`src/rtl/fetch_queue_if.sv`:
```
// Fetch-stage bundle: instruction-memory port, redirect request and decode handshake.
interface fetch_queue_if #(
    parameter int unsigned N      = 64,
    parameter int unsigned INSN_W = 32,
    parameter int unsigned DEPTH  = 4
);
    localparam int unsigned CW = $clog2(DEPTH) + 1;

    logic              PCSrc_F;
    logic [N-1:0]      PCBranch_F;
    logic [N-1:0]      imem_addr_F;
    logic              imem_en_F;
    logic [INSN_W-1:0] imem_rdata_F;
    logic              valid_D;
    logic              ready_D;
    logic [INSN_W-1:0] instr_D;
    logic [N-1:0]      pc_D;
    logic [CW-1:0]     count_F;

    modport master (
        input  PCSrc_F, PCBranch_F, imem_rdata_F, ready_D,
        output imem_addr_F, imem_en_F, valid_D, instr_D, pc_D, count_F
    );

    modport slave (
        output PCSrc_F, PCBranch_F, imem_rdata_F, ready_D,
        input  imem_addr_F, imem_en_F, valid_D, instr_D, pc_D, count_F
    );
endinterface

```
`src/rtl/fetch_queue.sv`:
```
// Fetch stage: PC register, combinational imem read and a DEPTH-entry {pc, insn}
// FIFO toward decode; a redirect flushes every buffered wrong-path entry.
module fetch_queue #(
    parameter int unsigned   N        = 64,
    parameter int unsigned   INSN_W   = 32,
    parameter int unsigned   DEPTH    = 4,
    parameter int unsigned   STEP     = 4,
    parameter logic [N-1:0]  RESET_PC = '0
) (
    input  logic          clk,
    input  logic          reset,
    fetch_queue_if.master fq
);
    localparam int unsigned PW = $clog2(DEPTH);
    localparam int unsigned CW = PW + 1;

    typedef struct packed {
        logic [N-1:0]      pc;
        logic [INSN_W-1:0] insn;
    } entry_t;

    entry_t        mem [DEPTH];
    logic [N-1:0]  pc;
    logic [PW-1:0] rd_ptr;
    logic [PW-1:0] wr_ptr;
    logic [CW-1:0] count;

    logic valid;
    logic full;
    logic pop;
    logic push;

    // Handshake decode; push is suppressed by reset and redirect.
    always_comb begin
        valid = (count != '0);
        full  = (count == CW'(DEPTH));
        pop   = valid & fq.ready_D;
        push  = ~reset & ~fq.PCSrc_F & (~full | pop);
    end

    // PC, pointers and occupancy.
    always_ff @(posedge clk) begin
        if (reset) begin
            pc     <= RESET_PC;
            rd_ptr <= '0;
            wr_ptr <= '0;
            count  <= '0;
        end else if (fq.PCSrc_F) begin
            pc     <= fq.PCBranch_F;
            rd_ptr <= '0;
            wr_ptr <= '0;
            count  <= '0;
        end else begin
            if (push) begin
                wr_ptr <= wr_ptr + PW'(1);
                pc     <= pc + N'(STEP);
            end
            if (pop) begin
                rd_ptr <= rd_ptr + PW'(1);
            end
            count <= count + CW'(push) - CW'(pop);
        end
    end

    // Entry storage carries no reset; contents are only meaningful below count.
    always_ff @(posedge clk) begin
        if (push) begin
            mem[wr_ptr] <= '{pc: pc, insn: fq.imem_rdata_F};
        end
    end

    assign fq.imem_addr_F = pc;
    assign fq.imem_en_F   = push;
    assign fq.valid_D     = valid;
    assign fq.pc_D        = mem[rd_ptr].pc;
    assign fq.instr_D     = mem[rd_ptr].insn;
    assign fq.count_F     = count;
endmodule

```
`src/flat_wrapper.sv`:
```
// flat-port wrapper written by rule: the top's interface ports become plain ports
module fetch_queue_flat 
#(
    parameter int unsigned   N        = 64,
    parameter int unsigned   INSN_W   = 32,
    parameter int unsigned   DEPTH    = 4,
    parameter int unsigned   STEP     = 4,
    parameter logic [N-1:0]  RESET_PC = '0
)
  (clk, reset, fq_PCSrc_F, fq_PCBranch_F, fq_imem_rdata_F, fq_ready_D, fq_imem_addr_F, fq_imem_en_F, fq_valid_D, fq_instr_D, fq_pc_D, fq_count_F);
  fetch_queue_if #(.N(N), .INSN_W(INSN_W), .DEPTH(DEPTH)) fq_i ();
  input  logic clk;
  input  logic reset;
  input wire logic [$bits(fq_i.PCSrc_F)-1:0] fq_PCSrc_F;
  input wire logic [$bits(fq_i.PCBranch_F)-1:0] fq_PCBranch_F;
  input wire logic [$bits(fq_i.imem_rdata_F)-1:0] fq_imem_rdata_F;
  input wire logic [$bits(fq_i.ready_D)-1:0] fq_ready_D;
  output wire logic [$bits(fq_i.imem_addr_F)-1:0] fq_imem_addr_F;
  output wire logic [$bits(fq_i.imem_en_F)-1:0] fq_imem_en_F;
  output wire logic [$bits(fq_i.valid_D)-1:0] fq_valid_D;
  output wire logic [$bits(fq_i.instr_D)-1:0] fq_instr_D;
  output wire logic [$bits(fq_i.pc_D)-1:0] fq_pc_D;
  output wire logic [$bits(fq_i.count_F)-1:0] fq_count_F;
  assign fq_i.PCSrc_F = fq_PCSrc_F;
  assign fq_i.PCBranch_F = fq_PCBranch_F;
  assign fq_i.imem_rdata_F = fq_imem_rdata_F;
  assign fq_i.ready_D = fq_ready_D;
  assign fq_imem_addr_F = fq_i.imem_addr_F;
  assign fq_imem_en_F = fq_i.imem_en_F;
  assign fq_valid_D = fq_i.valid_D;
  assign fq_instr_D = fq_i.instr_D;
  assign fq_pc_D = fq_i.pc_D;
  assign fq_count_F = fq_i.count_F;
  fetch_queue #(.N(N), .INSN_W(INSN_W), .DEPTH(DEPTH), .STEP(STEP), .RESET_PC(RESET_PC)) u_core (.clk(clk), .reset(reset), .fq(fq_i));
endmodule
```
`config.mk`:
```
export PLATFORM = ihp-sg13g2
export DESIGN_NAME = fetch_queue_flat
export DESIGN_NICKNAME = d
export VERILOG_FILES = /design/src/rtl/fetch_queue_if.sv /design/src/rtl/fetch_queue.sv /design/src/flat_wrapper.sv
export SDC_FILE = /design/constraint.sdc
export NUM_CORES = 1
export LEC_CHECK = 0
export BUFFER_PORTS_ARGS = -buffer_cell sg13g2_buf_1
export CORE_ASPECT_RATIO = 1.25
export CORE_MARGIN = 25
export CORE_UTILIZATION = 60
export DETAILED_ROUTE_END_ITERATION = 10
export PLACE_DENSITY = 0.84
export SLEW_MARGIN = 20
export SYNTH_ARGS = -nofsm -noshare
export SYNTH_HDL_FRONTEND = slang
export SYNTH_SLANG_ARGS = --single-unit
```
`constraint.sdc`:
```
create_clock -name clk -period 3.71 [get_ports clk]
set_input_delay 0.371 -clock clk [delete_from_list [all_inputs] [get_ports clk]]
set_output_delay 0.371 -clock clk [all_outputs]
set_load 0.01 [all_outputs]
```
## After elaboration in Yosys (flattened, before gate mapping)

Memories as Yosys holds them, arrays and structs flattened. A register that Yosys moved wholly into a read port is not among the register bits.
Cells that the tools add are included.

- Register bits after elaboration: 71
- Bits in writable memories: 384
- Output and inout bits: 165
- Logic and storage cells: 27
- Memories kept: 1

Memories:

| memory | depth | width | rd ports | clocked after memory_dff | write ports | line | source |
|---|---|---|---|---|---|---|---|
| u_core.mem | 4 | 96 | 1 | 1 | 1 | fetch_queue.sv:22 | `entry_t mem [DEPTH];` |

- $add $sub $neg: 5
- Equality and inequality tests: 1
- Muxes and demuxes: 6
- Bitwise operators: 7
- Reduce and logical (&&, ||, !) cells: 3

Operators by type and width:

| operator | number |
|---|---|
| 64-bit 2-to-1 mux | 2 |
| 64-bit by 3-bit adder with 64-bit output, second input constant | 1 |
| 2-bit by 1-bit adder with 2-bit output, second input constant | 2 |
| 2-bit 2-to-1 mux | 2 |
| 3-bit by 1-bit adder with 3-bit output | 1 |
| 1-bit AND | 3 |
| 3-bit == test, second input constant | 1 |
| 1-bit NOT | 3 |
| 3-bit nonzero test | 1 |
| 3-bit by 1-bit subtractor with 3-bit output | 1 |
| 1-bit 2-to-1 mux | 2 |
| 2-bit nonzero test | 1 |
| 2-bit OR reduction | 1 |
| 1-bit bitwise OR | 1 |

## Longest topological paths before layout

Gate-level depths: netlist of the first run.

- Depth in word-level cells: 6
- Mapped depth: 11
- Depth with buffers taken out: 6

## Least setup slack after synthesis of the first run

OpenSTA, ideal clock, no wires.

- Path kind: input to register
- Start: input port fq_PCSrc_F
- End: register u_core.pc[60], in the netlist u_core.fq.imem_addr_F[60]
- Data arrival time: 1.429 ns
- Data required time: 3.580 ns
- Setup slack: 2.151 ns
- Stages on the path: 9
- Path buffers: 3
- Cells stage by stage: buf_2 -> nor2_2 -> o21ai_1 -> buf_4 -> or4_1 -> buf_4 -> nor4_2 -> mux2_1 -> nor3_1

- Word-level cells in the longest chain between the ends: 4
- Elaborated cells on any way between the ends: 5
- Classes of those cells: mux: 1; bitwise: 3; reduce/logical: 1

Ends and longest elaborated chain:

| what | line | source |
|---|---|---|
| start: declaration | flat_wrapper.sv:14 | `input wire logic [$bits(fq_i.PCSrc_F)-1:0] fq_PCSrc_F;` |
| 1-bit NOT | fetch_queue.sv:38 | `push = ~reset & ~fq.PCSrc_F & (~full \| pop);` |
| 1-bit AND (2 in series) | fetch_queue.sv:38 |  |
| 2-bit nonzero test (no source line) | n/a |  |
| end signal: assignment | fetch_queue.sv:49 | `pc <= fq.PCBranch_F;` |
| end signal: assignment | fetch_queue.sv:56 | `pc <= pc + N'(STEP);` |
| end: declaration | fetch_queue.sv:23 | `logic [N-1:0] pc;` |

Parallel ways exist; a longest one is shown, timed or not.
A chain may end at the register's enable or synchronous reset.

==> out/results.txt, run 1 <==
Filler instances: 2510
Initial Util: 0.611
Post-DR wirelength/cell: 33.5 um
Min-delay worst type: primary input to flop
Commonest cells after routing, fill and taps aside: dfrbpq_1 (457), tiehi (457), buf_1 (423)
Multi-input gate area: 14500 sq um
RSZ-0062 raised after global routing: no
Most used DFF post-synth: dfrbpq_1
Sequential cell area: 22400 sq um
Syn avg cell area: 26.3 sq um
Fmax: 0.418 GHz
Worst endpoint required time: 3.34 ns
Initial antenna violation count: 0
Period minus WS final: 2.39 ns
Worst-Skew Late Latency: 0.31 ns
Max cap viols: 0
CP max FO: 8
First-pass GRT wire length: 114 mm
CP max-delay cell: dfrbpq_1
TritonRoute pass-1 iters: 5
Width of the die: 280 um
Most common cell on crit path: buf_1
Mapped Area: 39700 sq um
Startpoint Class: flop
Grt ovf: 0
Clock Pin Slew Worst Setup and Hold Paths: 0.02 ns
PD cells: 287 nW/um^2
Layout cell share with drive strength beyond 1: 0.0519
First DRT Iteration DRCs: 837
Hold_buf cts: 0
Layout Skew: 0.00916 ns
Max-fanout violation count: 1
HPWL Detailed: 60.3 mm
Worst slew pin tran: 0.559 ns
Setup violators final: 0
Sequential area share after synthesis: 0.564
Combinational cell fraction of total power: 0.077
Total die area: 94600 sq um
Maximum level of the CTS H-tree: 4
Max Buffers Root-to-Sink: 3
Design Area, Final: 47100 sq um
Number of tapcells: 0
IO Count: 265
Yosys warns: 1
Buffers & Inverters on Critical Path: 4
CTS buffer count: 75
Layout overhead on the synthesized area: 18.6%
CP max stage delay: 0.38 ns
Post-synthesis register bit count: 457
Row cnt: 75
Post-synthesis cell count: 1511
Max IR drop VDD: 3.34 mV
Routed vias/inst: 6.00
Sink Count: 457
DRT Wirelength: 76.8 mm
Die H: 338 um
Worst Path Class, Setup: flop to output port
Detail Route Antenna Nets: 0
Yosys cell types: 40
Placed Area: 43400 sq um
Status: finished with violations
Total track usage: 0.105
Largest net degree at the start of global routing: 17
CTS Root Cell: buf_16
Fin crit share: 0.645
IO buf count: 264
P_int: 11.3 mW
Count of pins over their slew limit: 0
Total core area: 65000 sq um
Crit-path cells: buf_2 > buf_1 > buf_1 > mux4_1 > buf_1
Fin nets: 2389
Sw Pwr: 2.22 mW
Sequential Power Share: 0.575
Relative slew slack: 0.777
Violated checks: fanout limit
Antenna Cells: 0
Leakage: 1490 nW
Placer Congestion: 0.552
CP arrival: 2.02 ns
Hold Vio Cnt, Final: 0
Delay-heaviest family, CP: buffers and inverters
Post-CTS resize count: 0
Final hold slack: 0.241 ns
CTS tree: built
Post CTS Setup Buffer Count: 0
DRC viols: 0
Number of global-route vias before repair: 14800
Setup TNS: 0 ns
Switching portion of total power: 0.164
Worst setup EP type: output port
Vias: 13800
Clock power share: 0.348
## stage by stage
step                power, mW  setup WS (ns)  cells   util
floorplan                8.50           2.15   1967      -
global placement         8.79           1.35   2212  0.667
detailed placement       8.85           1.27   2212  0.667
CTS                      13.5           1.27   2295  0.724
global route             13.9           1.17   2295  0.724
finish                   13.5           1.32   2295  0.724
## cell type report
class                           instances  share of cell area
Multi-Input combinational cell        857               0.308
Clock buffer                           82              0.0790
Clock inverter                          1            0.000116
Sequential cell                       457               0.475
Tie cell                              457              0.0704
Inverter                               12             0.00139
Timing Repair Buffer                  429              0.0663
## worst min-delay path: stages
cell and delay, ns:
buf_1 0.06, nand2_1 0.03, o21ai_1 0.05
## routing by layer
metal | track usage | share of wire | up-vias | wire length (um)
Metal1 | - | - | 7033 | -
Metal2 | 0.266 | 0.54 | 6441 | 41400
Metal3 | 0.163 | 0.43 | 283 | 33300
Metal4 | 0.00200 | 0.028 | 4 | 2120
Metal5 | 0 | 0.00010 | - | 8
## power by group through the flow
| stage | Sequential, mW | Clock, mW | Combinational (mW) |
|---|---|---|---|
| 6_report | 7.76 | 4.71 | 1.04 |
| 5_1_grt | 7.81 | 4.90 | 1.14 |
| 4_1_cts | 7.77 | 4.73 | 1.05 |
| 3_5_place_dp | 7.81 | 0 | 1.03 |
| 3_3_place_gp | 7.78 | 0 | 1.01 |
| 2_1_floorplan | 7.70 | 0 | 0.799 |
## registers in the layout, summed over array words and instances, names as in the netlist, named ones only
register	cells
u_core.mem	384
u_core.fq.imem_addr_F	64
u_core.rd_ptr	2
u_core.wr_ptr	2
u_core.fq.count_F	3
## path summary, 6_finish.rpt
| kind | start | endpoint | slack (ns) | cells after the start |
|---|---|---|---|---|
| setup reg to reg | u_core.fq.count_F[1] | u_core.mem[1][58] | 1.53 | 9 |
| hold / removal | fq_PCBranch_F[48] | u_core.fq.imem_addr_F[48] | 0.24 | 3 |
| hold reg to reg | u_core.mem[1][63] | u_core.mem[1][63] | 0.29 | 2 |
| setup / recovery | flop | fq_pc_D[47] | 1.32 | 5 |
## cell families (layout without fill, tap and decap cells)
kind of cell / Yosys count / count (layout) / share of synthesized area
muxes: 476 / 476 / 0.266
DFF: 457 / 457 / 0.564
and+or+nand+nor: 223 / 223 / 0.0546
buffers and inverters: 196 / 524 / 0.0714
AOI/OAI and AO/OA: 116 / 116 / 0.0290
xor gates and xnor gates: 42 / 42 / 0.0153
other: 1 / 457 / 0.000183
## cell usage after synthesis (15+ instances only)
master	n	area, sq um
mux4_1	96	3660
a21oi_1	39	354
nand2_1	42	305
o21ai_1	56	508
nor2_1	36	261
mux2_1	376	6820
buf_1	58	421
buf_2	27	245
buf_4	37	537
nand3_1	21	191
and3_1	15	191
buf_8	53	1250
xor2_1	29	421
dfrbpq_1	457	22400
nand4_1	23	250
nor3_1	24	218
No activity file was read; power rests on OpenSTA's default activity.
==> inputs of run 2 (changes only) <==
--- a/config.mk
+++ b/config.mk
@@ -5,12 +5,13 @@
 export SDC_FILE = /design/constraint.sdc
 export NUM_CORES = 1
 export LEC_CHECK = 0
+export ABC_AREA = 1
 export BUFFER_PORTS_ARGS = -buffer_cell sg13g2_buf_1
 export CORE_ASPECT_RATIO = 1.25
 export CORE_MARGIN = 25
-export CORE_UTILIZATION = 60
+export CORE_UTILIZATION = 53
 export DETAILED_ROUTE_END_ITERATION = 10
-export PLACE_DENSITY = 0.84
+export PLACE_DENSITY = 0.79
 export SLEW_MARGIN = 20
 export SYNTH_ARGS = -nofsm -noshare
 export SYNTH_HDL_FRONTEND = slang
==> constraint.sdc (replaced) <==
create_clock -name clk -period 2.1 [get_ports clk]
set_input_delay 0.21 -clock clk [delete_from_list [all_inputs] [get_ports clk]]
set_output_delay 0.21 -clock clk [all_outputs]
set_load 0.01 [all_outputs]
==> run 2 against run 1 <==
  * The run ends with fanout limit, setup timing unresolved
  * Core utilization down 4.8 points
  * Worst hold slack lost 0.12 ns
  * Sequential power grew 66%
  * First-iteration DRC count increased by 47%
  * Synthesized area is 0.92% lower
  * Die area up 10%
  * Register-to-register slack lost 1.8 ns
  * Power up 68%
  * Critical path depth grew 14
==> out/results.txt, run 2 <==
Status: finished with violations
Violated checks: fanout limit, setup timing
DRC viols: 0
RSZ-0062 raised after global routing: yes
First-pass GRT wire length: 141 mm
Largest family of logic cells by synthesized area: compound AO/OA/AOI/OAI gates
Syn avg cell area: 15.8 sq um
Max cap viols: 0
PD cells: 458 nW/um^2
Compound-Gate Fraction of Synth Area: 0.210
Most common cell on crit path: nor3_2
CTS Root Cell: buf_16
Min-delay worst type: primary input to flop
Layout cell share with drive strength beyond 1: 0.0540
Total core area: 73400 sq um
Post-synthesis register bit count: 457
Total die area: 104000 sq um
Setup TNS: -2.72 ns
Fin crit share: 1.11
Most numerous cell in the Yosys netlist: nand2_1
Worst Path Class, Setup: flop to flop
IO buf count: 264
Fmax: 0.429 GHz
CP max FO: 8
IO Count: 265
Period minus WS final: 2.33 ns
Width of the die: 294 um
R2R depth: 19
Setup violators final: 22
Placer Congestion: 0.597
Yosys cell types: 28
Number of tapcells: 0
Commonest cells after routing, fill and taps aside: nand2_1 (642), buf_1 (587), tiehi (457)
Final hold slack: 0.118 ns
Synth area leaders: dfrbpq_1 (57%), nand2_1 (12%), o21ai_1 (10%)
Max FFs per register: 384
Leading cell type in the layout, fill and taps excluded: nand2_1
Worst endpoint required time: 2.28 ns
Synth top area share: 0.569
Number of global-route vias before repair: 20100
Antenna Cells: 0
Placed Area: 45400 sq um
Synth area leader: dfrbpq_1
Sequential area share after synthesis: 0.569
Post-DR wirelength/cell: 27.1 um
Post-synthesis cell count: 2497
Worst-Skew Late Latency: 0.31 ns
Delay-heaviest family, CP: simple AND/OR/NAND/NOR gates
CP arrival: 2.51 ns
Worst slew pin tran: 0.376 ns
Maximum level of the CTS H-tree: 4
Count of pins over their slew limit: 0
Max-fanout violation count: 1
DRT Wirelength: 93.2 mm
Power, Total: 22.8 mW
Stages on the worst setup path: 19
Buffers & Inverters on Critical Path: 4
Crit-path cells: nand2_2 > buf_2 > nor3_2 > nand4_1 > buf_2 > nor3_2 > nand4_1 > nor3_2 > nand4_1 > buf_4 > nor3_2 > nand3_1 > nor3_2 > buf_8 > nand2_2 > nand2_2 > nand3_1 > nand2_2 > a21oi_2
# placed instances: 3313
Sink Count: 457
Total track usage: 0.114
Synth cell count leaders: nand2_1 (648), dfrbpq_1 (457), o21ai_1 (455)
Non-Filler Instances: 3444
Routed vias/inst: 5.84
WHS Path Cells: 3
CTS buffer count: 75
Detail Route Antenna Nets: 0
CP max-delay cell: dfrbpq_2
Relative slew slack: 0.850
Most used DFF post-synth: dfrbpq_1
Mapped Area: 39400 sq um
Layout overhead on the synthesized area: 26.2%
Row cnt: 80
Max Buffers Root-to-Sink: 3
Leakage: 1770 nW
Biggest register: u_core.mem
CTS tree: built
Post-synthesis mux area share: 0
Simple-gate share of the synthesized area: 0.154
Hold Vio Cnt, Final: 0
XOR/XNOR Fraction of Synth Area: 0.00664
TritonRoute pass-1 iters: 5
Fin nets: 3538
Design Area, Final: 49700 sq um
Clock Pin Slew Worst Setup and Hold Paths: 0.02 ns
Initial antenna violation count: 0
Worst setup EP type: flop
Die H: 355 um
Yosys warns: 1
Layout Skew: 0.00780 ns
HPWL Detailed: 71.9 mm
Fin util: 0.676
Largest net degree at the start of global routing: 17
CP max stage delay: 0.19 ns
Max IR drop VDD: 12.8 mV
Vias: 20100
Initial Util: 0.536
Startpoint Class: flop
Grt ovf: 0
Dpl ws: -0.155 ns
Hold_buf cts: 0
First DRT Iteration DRCs: 1230
Setup ws final: -0.232 ns
[run 2: worst paths after layout]
path	start	endpoint	slack, ns
setup / recovery	u_core.fq.imem_addr_F[2]	u_core.fq.imem_addr_F[60]	-0.23
hold / removal	fq_PCBranch_F[2]	u_core.fq.imem_addr_F[2]	0.12
setup reg to reg	u_core.fq.imem_addr_F[2]	u_core.fq.imem_addr_F[60]	-0.23
hold reg to reg	u_core.mem[0][48]	u_core.mem[0][48]	0.29
[run 2: cell families after synthesis]
family,Yosys count
AO/OA/AOI/OAI,872
AND/OR/NAND/NOR,795
flip-flops,457
buffers and inverters,354
XOR/XNOR,18
other,1
[run 2: layer usage]
layer / global-route usage / routed length (um) / part of all wire / up-vias
Metal1: - / - / - / 10200
Metal2: 0.264 / 44700 / 0.48 / 9243
Metal3: 0.196 / 44700 / 0.48 / 671
Metal4: 0.000940 / 3620 / 0.039 / 12
Metal5: 0.000765 / 177 / 0.0019 / -
[run 2: power breakdown]
part | switching, mW | total [mW] | internal (mW)
registers | 0.266 | 12.9 | 12.6
logic | 0.977 | 1.47 | 0.489
clock network | 2.71 | 8.38 | 5.67
[run 2: timing repair]
| action | in CTS | in global routing |
|---|---|---|
| pin swaps | 7 | 23 |
| setup buffers | 43 | 19 |
| cloned | 0 | 0 |
| endpoints found under the setup margin | 18 | 68 |
| gates resized for setup | 16 | 36 |
[run 2: layout make-up]
class | count | area [sq um]
timing repair buffer | 632 | 4800
clock buffer | 82 | 3720
sequential | 457 | 22400
tie | 457 | 3320
clock inverter | 1 | 5.44
fill | 3552 | 23800
inverter | 130 | 728
multi-input combinational | 1685 | 14700
[run 2: worst min-delay path, delay by kind of cell]
| family | cells | cell delay, ns |
|---|---|---|
| buffers and inverters | 1 | 0.08 |
| AO/OA/AOI/OAI | 1 | 0.06 |
| AND/OR/NAND/NOR | 1 | 0.05 |
==> inputs of run 3 (changes only) <==
--- a/config.mk
+++ b/config.mk
@@ -7,10 +7,10 @@
 export LEC_CHECK = 0
 export ABC_AREA = 1
 export BUFFER_PORTS_ARGS = -buffer_cell sg13g2_buf_1
-export CORE_ASPECT_RATIO = 1.25
 export CORE_MARGIN = 25
 export CORE_UTILIZATION = 53
 export DETAILED_ROUTE_END_ITERATION = 10
+export GPL_ROUTABILITY_DRIVEN = 0
 export PLACE_DENSITY = 0.79
 export SLEW_MARGIN = 20
 export SYNTH_ARGS = -nofsm -noshare
==> run 3 against run 2 <==
  * The run still ends with fanout limit, setup timing unresolved
  * Routed wire length grew 1.3%
  * Final cell count shrank 0.17%
  * Critical path depth shrank 1
  * Design area shrank 0.14%
  * Critical path type unchanged
  * Clock power is essentially flat
  * Register-to-register slack gained 0.11 ns
  * Die area shrank 0.16%
  * Flip-flop and latch count is the same
==> out/results.txt, run 3 (synthesis gave the netlist of run 2 again) <==
Status: finished with violations
Violated checks: fanout limit, setup timing
Maximum level of the CTS H-tree: 4
Metal2 global-route usage: 0.296
Sink Count: 457
Setup ws final: -0.118 ns
Metal3 global-route usage: 0.174
Max cap viols: 0
Detail Route Antenna Nets: 0
Largest net degree at the start of global routing: 17
Die H: 322 um
Top Usage Layer GRT: Metal2
Fmax: 0.451 GHz
Routed vias/inst: 5.94
Max Buffers Root-to-Sink: 3
Antenna Cells: 0
Max IR drop VDD: 11.8 mV
Count of pins over their slew limit: 0
Vias: 20400
Metal4 Track Usage GR: 0.00484
RSZ-0062 raised after global routing: yes
IO Count: 265
Clock Pin Slew Worst Setup and Hold Paths: 0.02 ns
Layout Skew: 0.00596 ns
Total die area: 104000 sq um
Fin crit share: 1.06
DRT Wirelength: 94.5 mm
Initial Util: 0.540
Max FFs per register: 384
Worst endpoint required time: 2.37 ns
Layout overhead on the synthesized area: 26.1%
Fin util: 0.680
Row cnt: 71
First DRT Iteration DRCs: 1456
Total core area: 72900 sq um
Number of tapcells: 0
DRC viols: 0
Layout cell share with drive strength beyond 1: 0.0500
Leading cell type in the layout, fill and taps excluded: nand2_1
HPWL Detailed: 73.8 mm
TritonRoute pass-1 iters: 6
Width of the die: 322 um
Worst-Skew Late Latency: 0.40 ns
Grt ovf: 0
Commonest cells after routing, fill and taps aside: nand2_1 (643), buf_1 (580), tiehi (457)
CP max FO: 3
CTS tree: built
First-pass GRT wire length: 142 mm
Number of global-route vias before repair: 19800
Worst setup EP type: flop
Worst Path Class, Setup: flop to flop
Total track usage: 0.116
Biggest register: u_core.mem
Dpl ws: -0.219 ns
Post-DR wirelength/cell: 27.5 um
Period minus WS final: 2.22 ns
CTS Root Cell: buf_8
Max-fanout violation count: 1
Setup violators final: 16
CP arrival: 2.49 ns
Min-delay worst type: primary input to flop
Relative slew slack: 0.873
CTS buffer count: 75
Startpoint Class: flop
Initial antenna violation count: 0
Setup TNS: -1.00 ns
PD cells: 458 nW/um^2
Leakage: 1750 nW
Worst slew pin tran: 0.320 ns
Hold Vio Cnt, Final: 0
IO buf count: 264
Filler instances: 3479
Fin nets: 3532
run 3: cell types whose count changed in the layout (fill, tap and decap cells not counted), sizes merged:
cell	previous run	this run
buf	714	702
dlygate4sd3	0	6
run 3: layout make-up:
cell class              instances  area, sq um  share of cell area
flip-flops and latches        457        22400               0.452
multi-input cells            1685        14700               0.296
repair buffers                626         4800              0.0968
clock buffers                  82         3700              0.0745
tie cells                     457         3320              0.0669
inverters                     130          728              0.0147
clock inverters                 1         5.44            0.000110
run 3: final timing paths:
| path | startpoint | to | slack (ns) | depth (start not counted) |
|---|---|---|---|---|
| min | fq_PCBranch_F[45] | u_core.fq.imem_addr_F[45] | 0.03 | 3 |
| min reg2reg | u_core.mem[2][91] | u_core.mem[2][91] | 0.29 | 2 |
| max | u_core.fq.imem_addr_F[3] | u_core.fq.imem_addr_F[59] | -0.12 | 18 |
| max reg2reg | u_core.fq.imem_addr_F[3] | u_core.fq.imem_addr_F[59] | -0.12 | 18 |
run 3: per-stage QoR:
| step | power, mW | hold WS, ns | instance area (sq um) | cells |
|---|---|---|---|---|
| 3_5_place_dp | 14.4 | 0.281 | 45400 | 3314 |
| 5_1_grt | 23.3 | 0.0107 | 49600 | 3438 |
| 6_report | 22.7 | 0.0324 | 49600 | 3438 |
| 4_1_cts | 22.7 | 0.000412 | 49300 | 3412 |
| 3_3_place_gp | 14.3 | 0.278 | 45400 | 3314 |
| 2_1_floorplan | 13.8 | 0.268 | 42700 | 2953 |
run 3: report_power, final:
group	internal (mW)	switching, mW
sequential	12.6	0.266
clock	5.64	2.71
combinational	0.494	0.964
total	18.8	3.94
run 3: worst max-delay path, cell delays in order, from the launching register on:
cell      delay [ns]
dfrbpq_2        0.19
nand2_2         0.07
nor3_2          0.10
nand4_1         0.10
buf_2           0.12
nor3_2          0.14
nand4_1         0.15
buf_4           0.12
nor3_2          0.10
nand4_1         0.10
buf_2           0.11
buf_1           0.09
buf_8           0.08
nor3_2          0.10
nor2b_2         0.14
nand3_1         0.11
o21ai_1         0.12
a21oi_1         0.05
nor3_1          0.08
run 3: per-layer routing:
layer   share of wire  vias to the layer above  wire length, um
Metal1              -                    10200                -
Metal2           0.52                     9436            49400
Metal3           0.42                      797            39500
Metal4          0.057                       10             5410
Metal5         0.0017                        -              160
run 3: timing repair:
item                                    CTS  global route
resized for setup                        15            22
pin swaps                                 6            17
setup buffers                             9            27
cloned                                    0             0
hold endpoints to repair                  9             0
hold buffers                              6             0
endpoints found under the setup margin   24            83
